--- src/rtl/digit_serial_addsub.sv ---
// Digit-serial adder/subtractor: one DIGIT-wide ripple stage iterated N = WIDTH/DIGIT times,
// with valid/ready handshakes on both the operand and the result side.
module digit_serial_addsub #(
    parameter int WIDTH = 32,
    parameter int DIGIT = 4
) (
    input  logic             clk,
    input  logic             rst_n,
    input  logic             in_valid,
    output logic             in_ready,
    input  logic [WIDTH-1:0] a,
    input  logic [WIDTH-1:0] b,
    input  logic             sub,
    input  logic             cin,
    output logic             out_valid,
    input  logic             out_ready,
    output logic [WIDTH-1:0] sum,
    output logic             cout,
    output logic             ovf,
    output logic             zero
);

    localparam int N  = WIDTH / DIGIT;
    localparam int CW = (N > 1) ? $clog2(N) : 1;
    localparam logic [CW-1:0] LAST = CW'(N - 1);

    localparam logic [1:0] ST_IDLE = 2'd0;
    localparam logic [1:0] ST_RUN  = 2'd1;
    localparam logic [1:0] ST_DONE = 2'd2;

    logic [1:0]                  state_r;
    logic [CW-1:0]               cnt_r;
    logic [N-1:0][DIGIT-1:0]     a_r;
    logic [N-1:0][DIGIT-1:0]     b_r;
    logic [N-1:0][DIGIT-1:0]     sum_r;
    logic                        carry_r;
    logic                        cout_r;
    logic                        ovf_r;
    logic                        zero_r;

    logic [DIGIT-1:0]            a_dig_s;
    logic [DIGIT-1:0]            b_dig_s;
    logic [DIGIT-1:0]            dsum_s;
    logic                        dcarry_s;
    logic                        msb_cin_s;
    logic [N-1:0][DIGIT-1:0]     sum_nx_s;

    function automatic logic [DIGIT:0] digit_add(
        input logic [DIGIT-1:0] x,
        input logic [DIGIT-1:0] y,
        input logic             c
    );
        return {1'b0, x} + {1'b0, y} + {{DIGIT{1'b0}}, c};
    endfunction

    // One ripple stage on the current digit; the carry into the MSB is recovered from its sum bit.
    always_comb begin
        a_dig_s             = a_r[cnt_r];
        b_dig_s             = b_r[cnt_r];
        {dcarry_s, dsum_s}  = digit_add(a_dig_s, b_dig_s, carry_r);
        msb_cin_s           = a_dig_s[DIGIT-1] ^ b_dig_s[DIGIT-1] ^ dsum_s[DIGIT-1];
        sum_nx_s            = sum_r;
        sum_nx_s[cnt_r]     = dsum_s;
    end

    // Control FSM and datapath registers.
    always_ff @(posedge clk or negedge rst_n) begin
        if (!rst_n) begin
            state_r <= ST_IDLE;
            cnt_r   <= '0;
            a_r     <= '0;
            b_r     <= '0;
            sum_r   <= '0;
            carry_r <= 1'b0;
            cout_r  <= 1'b0;
            ovf_r   <= 1'b0;
            zero_r  <= 1'b0;
        end else begin
            case (state_r)
                ST_IDLE: begin
                    if (in_valid) begin
                        // Subtraction is a + ~b + ~cin, so the borrow-in is inverted here.
                        a_r     <= a;
                        b_r     <= sub ? ~b : b;
                        carry_r <= sub ? ~cin : cin;
                        cnt_r   <= '0;
                        state_r <= ST_RUN;
                    end else begin
                        state_r <= ST_IDLE;
                    end
                end
                ST_RUN: begin
                    sum_r   <= sum_nx_s;
                    carry_r <= dcarry_s;
                    if (cnt_r == LAST) begin
                        cout_r  <= dcarry_s;
                        ovf_r   <= msb_cin_s ^ dcarry_s;
                        zero_r  <= (sum_nx_s == '0);
                        state_r <= ST_DONE;
                    end else begin
                        cnt_r   <= cnt_r + 1'b1;
                    end
                end
                ST_DONE: begin
                    if (out_ready) begin
                        state_r <= ST_IDLE;
                    end else begin
                        state_r <= ST_DONE;
                    end
                end
                default: begin
                    state_r <= ST_IDLE;
                end
            endcase
        end
    end

    assign in_ready  = (state_r == ST_IDLE);
    assign out_valid = (state_r == ST_DONE);
    assign sum       = sum_r;
    assign cout      = cout_r;
    assign ovf       = ovf_r;
    assign zero      = zero_r;

endmodule

--- config.mk ---
export PLATFORM = ihp-sg13g2
export DESIGN_NAME = digit_serial_addsub
export DESIGN_NICKNAME = d
export VERILOG_FILES = /design/src/rtl/digit_serial_addsub.sv
export SDC_FILE = /design/constraint.sdc
export NUM_CORES = 1
export LEC_CHECK = 0
export BUFFER_PORTS_ARGS = -buffer_cell sg13g2_buf_2
export CAP_MARGIN = 25
export CORE_MARGIN = 25
export CORE_UTILIZATION = 37
export DETAILED_ROUTE_END_ITERATION = 8
export GPL_TIMING_DRIVEN = 0
export HOLD_SLACK_MARGIN = 0.1
export PLACE_DENSITY = 0.66
export SLEW_MARGIN = 10
export SYNTH_ARGS = -nofsm -noshare
export SYNTH_HDL_FRONTEND = slang
export SYNTH_SLANG_ARGS = --single-unit
--- constraint.sdc ---
create_clock -name clk -period 1.95 [get_ports clk]
set_input_delay 0.39 -clock clk [delete_from_list [all_inputs] [get_ports clk]]
set_output_delay 0.39 -clock clk [all_outputs]
set_load 0.01 [all_outputs]
==> qor.yml, run 1 <==
status: "complete, but fails checks"
failed_checks: "fanout limit"
drc: 0
first_global_vias: 4499
yosysWarnings: 1
crit_end: "sum[11]"
grt_util_all_layers: 0.0663
register_area_um2: 5150
final_cells: 673
synth_seq_area_share: 0.534
core_um2: 25500
fin_crit_sh: 0.938
wl_metal3_mm: 10.6
n_fill_cell: 1468
ctsHoldBuffers: 0
synth_comb_area_leader: "multiplexers"
setup_viol: 0
critPathLaunchType: "flop"
fmax_mhz: 547
cts_tree: "built"
synth_nets: 557
max-cap-violations: 0
cp-end-kind: "flop"
initial_utilization: 0.378
drv_fanout: 1
fp.dieW_um: 211
slew_headroom: 0.821
viasPerCell: 6.16
drtAntennaViolNets: 0
drtIter0Drc: 191
portBuffers: 105
hpwlAfterDp_mm: 17.9
netlist_instances: 487
critPathMaxFanout: 8
dr_wl_metal4_um: 469
grt-ovfl-total: 0
maxSlewViolCount: 0
synth.avg_cell_area_um2: 19.8
firstDrtPassIters: 4
synth_xor_area_frac: 0.0617
worst-endpoint-arrival_ps: 2000
ctsRootBufferMaster: "buf_8"
dp_cells: 640
numCtsBuffers: 17
die_h_um: 211
crit_type: "reg -> reg"
wl_metal2_mm: 11.1
rows: 42
finalHoldViolations: 0
taps: 0
synth_flop_cell: "dfrbpq_1"
cts.sinks: 105
area_growth_pct: 24.8
synth_mux_area_frac: 0.165
hp-class: "reg -> reg"
wl_mm: 22.2
synth-compound-area-share: 0.0948
drive_gt1_frac: 0.235
synth_seq_cells: 105
htree_num_levels: 4
wl_per_cell_um: 33.0
grt_pass1_wl_mm: 33.2
ff2ff_setup_slack_ps: 120
die_area_um2: 44700
max-clock-path-buffers: 2
fin_skew_ps: 10.6
n_antenna_cell: 0
fin_crit_ps: 1830
vias: 4149
ios: 107
gp_congestion: 0.540
multi_input_area_um2: 4180
fin_nets: 738
clk_pin_slew_ps: 30
synth_cell_type_count: 31
reg2regPathDepth: 12
antenna_found_initial: 0
syn-cell-area_um2: 9640
grt_max_degree: 17
critPathLaunch: "cnt_r[1]"
synthSimpleGateAreaFrac: 0.109
required_ps: 2130
r2r-start: "cnt_r[1]"
clk_latency_ps: 300
worstReg2RegEnd: "sum[11]"
worstMarginPinSlew_ps: 449
[routing by layer]
metal	share of wire	global-route usage	vias to the layer above
Metal5	0	0	-
Metal4	0.021	0	0
Metal3	0.48	0.113	75
Metal2	0.50	0.156	1921
Metal1	-	-	2153
[cells in the final DEF (no fill, tap or decap), drive strengths merged]
master	count
a21o	3
a21oi	19
a221oi	4
a22oi	10
and2	4
and3	1
buf	207
dfrbpq	105
inv	19
mux2	71
mux4	8
nand2	55
nand2b	9
nand3	2
nand3b	2
nand4	4
nor2	26
nor2b	6
nor3	10
nor4	1
o21ai	58
or2	5
or4	3
xnor2	37
xor2	4
[through the flow]
stage                     setup TNS (ps)   util  cell area (um2)  hold slack [ps]  setup WS, ps
after detailed placement          -16970  0.429            10900              276          -670
after global placement              -668  0.415            10600              273          -107
after floorplan                        0      -             9640              261           326
after CTS                          -4.37  0.466            11900              251         -4.37
after global routing               -74.0  0.471            12000              233         -31.0
final                                  0  0.471            12000              280           121
[registers in the layout (all words and copies together) (netlist names)]
register / flops
sum: 32
carry_r: 1
cout: 1
cnt_r: 3
b_r: 32
ovf: 1
state_r: 2
a_r: 32
zero: 1
[cell families (layout without fill, tap and decap cells)]
group / count (synthesis) / count (layout)
AND/OR/NAND/NOR: 128 / 128
multiplexers: 79 / 79
flip-flops: 105 / 105
XOR/XNOR: 41 / 41
AO/OA/AOI/OAI: 94 / 94
buffers and inverters: 40 / 226
[cells in the mapped netlist, types with 8 or more instances]
cell type	instances	share of area
a22oi_1	10	0.011
nand2_1	55	0.041
buf_1	20	0.015
o21ai_1	58	0.055
dfrbpq_1	105	0.53
mux2_1	71	0.13
mux4_1	8	0.032
nand2b_1	9	0.0085
nor3_1	10	0.0094
inv_1	9	0.0051
nor2_1	26	0.020
xnor2_1	37	0.056
a21oi_1	17	0.016
[area by class of cell]
class / instances / area share
sequential: 105 / 0.428
clock inverter: 7 / 0.00317
clock buffer: 17 / 0.0623
buffer: 28 / 0.0252
multi-input combinational: 342 / 0.347
timing repair buffer: 162 / 0.128
inverter: 12 / 0.00619
[worst max-delay path: stages, from the launching register on]
cell and delay, ps:
dfrbpq_1 190, buf_8 80, buf_4 100, inv_4 30, buf_1 190, a21o_1 170, a221oi_1 100, a221oi_1 230
a21oi_2 120, a21oi_2 100, xnor2_1 170, buf_8 140, mux2_1 90
[worst min path at each step]
stage,start,end,cells past startpoint
after floorplan,b_r[12],b_r[12],2
after global placement,b_r[12],b_r[12],2
after detailed placement,zero,zero,2
after CTS,a[5],a_r[5],2
after global routing,a[5],a_r[5],2
final,zero,zero,2
[repair_timing]
action	in CTS	in global routing
endpoints found under the hold margin	0	0
pin swaps	8	8
setup buffers	7	2
resized for setup	26	17
setup endpoints to repair	40	21
Power of run 1 is not shown: default switching activity piles up to over one toggle a cycle in this logic, so the estimate is an artifact.
==> run 2: changes to the inputs <==
Settings changed: CORE_UTILIZATION 37 to 48, GPL_ROUTABILITY_DRIVEN set to 0, PLACE_DENSITY 0.66 to 0.8.
==> run 2 against run 1 <==
- worst hold slack better by 5.3 ps
- critical path type unchanged
- cell count up 0.30%
- highest routed layer unchanged
- the run still ends with fanout limit unresolved
- critical endpoint is now sum[23]
- register-to-register slack worse by 40 ps
==> qor.yml, run 2 (same netlist as run 1, synthesis figures left out) <==
drive_gt1_frac: 0.234  # was 0.235
dr_wl_metal4_um: 731  # was 469 um
ff2ff_setup_slack_ps: 80  # was 120 ps
cp-end-kind: "flop"  # unchanged
wl_metal3_mm: 9.94  # was 10.6 mm
area_growth_pct: 25.1  # was 24.8%
ios: 107  # unchanged
reg2regPathDepth: 15  # was 12
worstReg2RegEnd: "sum[23]"  # was sum[11]
required_ps: 2120  # was 2130 ps
drtIter0Drc: 276  # was 191
fmax_mhz: 535  # was 547 MHz
final_area_um2: 12100  # was 12000 um2
hpwlAfterDp_mm: 17.2  # was 17.9 mm
antenna_found_initial: 0  # unchanged
n_antenna_cell: 0  # unchanged
clk_latency_ps: 290  # was 300 ps
fin_util: 0.611  # was 0.471
taps: 0  # unchanged
clk_pin_slew_ps: 30  # about the same
wl_metal2_mm: 11.3  # was 11.1 mm
die_h_um: 192  # was 211 um
ctsRootBufferMaster: "buf_8"  # unchanged
min_to: "cout"  # was zero
failed_checks: "fanout limit"  # unchanged
core_um2: 19700  # was 25500 um2
crit_type: "reg -> reg"  # unchanged
drc: 0  # unchanged
firstDrtPassIters: 4  # unchanged
portBuffers: 105  # unchanged
initial_utilization: 0.488  # was 0.378
vias: 4298  # was 4149
setup_viol: 0  # unchanged
finalHoldViolations: 0  # unchanged
fin_nets: 740  # was 738
rows: 37  # was 42
drtAntennaViolNets: 0  # unchanged
final_common_cell: "buf_2"  # unchanged
ctsHoldBuffers: 0  # unchanged
die_area_um2: 36700  # was 44700 um2
max-clock-path-buffers: 2  # unchanged
grt_max_degree: 17  # unchanged
fp.dieW_um: 192  # was 211 um
drv_fanout: 1  # unchanged
status: "complete, but fails checks"  # unchanged
viasPerCell: 6.37  # was 6.16
hp-class: "reg -> reg"  # unchanged
slew_headroom: 0.793  # was 0.821
numCtsBuffers: 17  # unchanged
hp-start: "cout"  # was zero
fin_crit_ps: 1870  # was 1830 ps
fin_crit_sh: 0.959  # was 0.938
htree_num_levels: 4  # unchanged
cts_tree: "built"  # unchanged
final_cell_mix: "buf_2 (111), dfrbpq_1 (104), mux2_1 (71)"  # was buf_2 (109), dfrbpq_1 (104), mux2_1 (71)
wl_per_cell_um: 32.5  # was 33.0 um
wl_mm: 22.0  # was 22.2 mm
grt_pass1_wl_mm: 33.2  # unchanged
maxSlewViolCount: 0  # unchanged
grt_util_all_layers: 0.0800  # was 0.0663
min_path_cells: 2  # unchanged
grt-ovfl-total: 0  # unchanged
critPathLaunchType: "flop"  # unchanged
critPathMaxFanout: 8  # unchanged
fin_skew_ps: 3.12  # was 10.6 ps
worst-endpoint-arrival_ps: 2040  # was 2000 ps
r2r-start: "cnt_r[0]"  # was cnt_r[1]
max-cap-violations: 0  # unchanged
placed_area_um2: 10900  # about the same
first_global_vias: 4567  # was 4499
cts.sinks: 105  # unchanged
worstMarginPinSlew_ps: 519  # was 449 ps
[run 2: cell types whose count changed in the layout (fill, tap and decap cells not counted), moves of 2 or more]
cell | before | now
buf_2 | 109 | 111
buf_4 | 7 | 4
buf_8 | 14 | 16
nand2_1 | 53 | 55
nand2_2 | 2 | 0
[run 2: metal layers]
layer	part of all wire	global-route usage
Metal5	0	0
Metal4	0.033	0.000244
Metal3	0.45	0.127
Metal2	0.51	0.200
[run 2: worst max-delay path by stage]
stage | from | to | cells after the start
2_1_floorplan | cnt_r[0] | zero | 8
3_3_place_gp | cnt_r[0] | zero | 10
3_5_place_dp | cnt_r[1] | zero | 14
4_1_cts | cnt_r[0] | sum[11] | 13
5_1_grt | cnt_r[0] | sum[11] | 15
6_report | cnt_r[0] | sum[23] | 15
[run 2: critical path, cell delays in order, from the launching register on]
cell and delay (ps):
dfrbpq_2 200, buf_8 80, buf_8 90, buf_8 80, buf_8 80, inv_2 40, buf_4 100, nor2_2 100
a22oi_1 80, a22oi_1 190, buf_1 120, nand2_1 70, a21oi_2 120, xnor2_1 170, buf_8 130, mux2_1 100
[run 2: layout make-up]
type                    count  area, um2
fillers                   946       7680
flip-flops and latches    105       5150
multi-input cells         342       4180
repair buffers            164       1560
clock buffers              17        749
plain buffers              28        312
inverters                  12       74.4
clock inverters             7       38.1
[run 2: timing repair]
action	in CTS	in global routing
gates resized for setup	29	20
pin swaps	8	12
setup endpoints to repair	40	36
gates cloned	0	0
setup buffers	3	9
[run 2: metrics by stage]
stage                     setup WS [ps]  hold slack (ps)  setup TNS [ps]  std cells
after floorplan                     326              261               0        487
after global placement            -84.2              272            -372        592
after detailed placement           -680              277          -15610        639
after CTS                          1.60              276               0        666
after global routing              -7.57              264           -25.3        675
final                              80.6              285               0        675
Power of run 2 is left out for the same reason.
==> run 3: changes to the inputs <==
Settings changed: CORE_UTILIZATION 48 to 35, PLACE_DENSITY 0.8 to 0.65.
Clock period 1.95 ns to 1.6 ns, I/O delays scaled along.
==> run 3 against run 2 <==
- the run ends with fanout limit, setup timing unresolved
- fmax up 9.9%
- routed wire length up 4.2%
- setup slack got worse by 180 ps
- non-clock buffer count increased by 16
- critical path type unchanged
- register-to-register slack got worse by 180 ps
- clock skew up 2.3 ps
- design area grew 5.4%
- sequential cell count did not move
==> qor.yml, run 3 (same netlist as run 1, synthesis figures left out) <==
hpwlAfterDp_mm: 18.2  # was 17.2 mm
placed_area_um2: 10900  # about the same
final_common_cell: "buf_2"  # unchanged
vias: 4272  # was 4298
n_antenna_cell: 0  # unchanged
rows: 43  # was 37
ctsHoldBuffers: 0  # unchanged
register_area_um2: 5150  # about the same
max-cap-violations: 0  # unchanged
fin_nets: 756  # was 740
fmax_mhz: 588  # was 535 MHz
max-clock-path-buffers: 2  # unchanged
ctsRootBufferMaster: "buf_8"  # unchanged
fin_crit_sh: 1.06  # was 0.959
maxSlewViolCount: 0  # unchanged
final_cell_mix: "buf_2 (122), dfrbpq_1 (103), mux2_1 (70)"  # was buf_2 (111), dfrbpq_1 (104), mux2_1 (71)
grt_max_degree: 17  # unchanged
hp-class: "in -> reg"  # was reg -> reg
ff2ff_setup_slack_ps: -100  # was 80 ps
crit_type: "reg -> reg"  # unchanged
initial_utilization: 0.359  # was 0.488
firstDrtPassIters: 4  # unchanged
grt_util_all_layers: 0.0661  # was 0.0800
n_fill_cell: 1504  # was 946
cp-end-kind: "flop"  # unchanged
fin_skew_ps: 5.45  # was 3.12 ps
ios: 107  # unchanged
drive_gt1_frac: 0.284  # was 0.234
drv_fanout: 1  # unchanged
die_h_um: 216  # was 192 um
portBuffers: 105  # unchanged
fp.dieW_um: 216  # was 192 um
slew_headroom: 0.853  # was 0.793
rsz0062_at_grt: "yes"
first_global_vias: 4547  # was 4567
drc: 0  # unchanged
reg2regPathDepth: 12  # was 15
hp-start: "a[8]"  # was cout
area_growth_pct: 31.8  # was 25.1%
multi_input_area_um2: 4250  # was 4180 um2
critPathMaxFanout: 8  # unchanged
clk_pin_slew_ps: 30  # about the same
finalHoldViolations: 0  # unchanged
drtAntennaViolNets: 0  # unchanged
clk_latency_ps: 300  # was 290 ps
wl_per_cell_um: 33.1  # was 32.5 um
cts_tree: "built"  # unchanged
min_to: "a_r[8]"  # was cout
status: "complete, but fails checks"  # unchanged
drtIter0Drc: 176  # was 276
final.setup.worst_slack_ps: -101  # was 80.6 ps
failed_checks: "fanout limit, setup timing"  # was fanout limit
viasPerCell: 6.18  # was 6.37
critPathLaunch: "cnt_r[0]"  # unchanged
worstReg2RegEnd: "sum[19]"  # was sum[23]
worstMarginPinSlew_ps: 369  # was 519 ps
cts.sinks: 105  # unchanged
die_area_um2: 46600  # was 36700 um2
r2r-start: "cnt_r[0]"  # unchanged
final_area_um2: 12700  # was 12100 um2
taps: 0  # unchanged
grt-ovfl-total: 0  # unchanged
fin_crit_ps: 1700  # was 1870 ps
worst-endpoint-arrival_ps: 1880  # was 2040 ps
min_path_cells: 2  # unchanged
grt_pass1_wl_mm: 33.8  # was 33.2 mm
tns_ps: -1380  # was 0 ps
critPathLaunchType: "flop"  # unchanged
setup_viol: 19  # was 0
numCtsBuffers: 17  # unchanged
required_ps: 1780  # was 2120 ps
core_um2: 26800  # was 19700 um2
wl_mm: 22.9  # was 22.0 mm
antenna_found_initial: 0  # unchanged
htree_num_levels: 4  # unchanged
## run 3: changes by cell type in the layout (fill, tap and decap cells not counted), sizes merged
cell | previous run | this run
buf | 209 | 225
## run 3: area by class of cell
class,instances,area share
Buffer,27,0.0347
Clock inverter,7,0.00300
Clock buffer,17,0.0590
Sequential cell,105,0.405
Inverter,12,0.00686
Timing Repair Buffer,181,0.157
Multi-Input combinational cell,342,0.334
## run 3: metrics by stage
stage / utilization / instances / setup slack, ps / hold slack (ps)
2_1_floorplan: - / 487 / -0.125 / 261
3_3_place_gp: 0.395 / 592 / -409 / 272
3_5_place_dp: 0.407 / 637 / -1010 / 277
4_1_cts: 0.465 / 685 / -112 / 200
5_1_grt: 0.473 / 691 / -176 / 194
6_report: 0.473 / 691 / -101 / 218
## run 3: repair_timing
action,CTS,global route
setup buffers,24,9
setup endpoints to repair,42,50
pin swaps,26,25
gates resized for setup,75,33
## run 3: worst max path at each step
stage / slack [ps] / endpoint
2_1_floorplan: -0.1 / zero
3_3_place_gp: -410 / zero
3_5_place_dp: -1010 / zero
4_1_cts: -110 / zero
5_1_grt: -180 / zero
6_report: -100 / sum[19]
## run 3: worst max-delay path, stage by stage (launching register included)
cell,delay (ps)
dfrbpq_2,200
buf_8,80
buf_16,70
buf_16,70
buf_8,60
mux4_1,230
mux2_2,170
or2_1,130
a21oi_2,90
a21oi_2,90
xnor2_1,150
buf_8,120
mux2_1,120
## run 3: routing by layer
metal,wire length (um),GRT usage,vias to the layer above
Metal5,19,0,-
Metal1,-,-,2193
Metal4,409,0,4
Metal3,10800,0.114,77
Metal2,11600,0.154,1998
Power of run 3 is left out for the same reason.
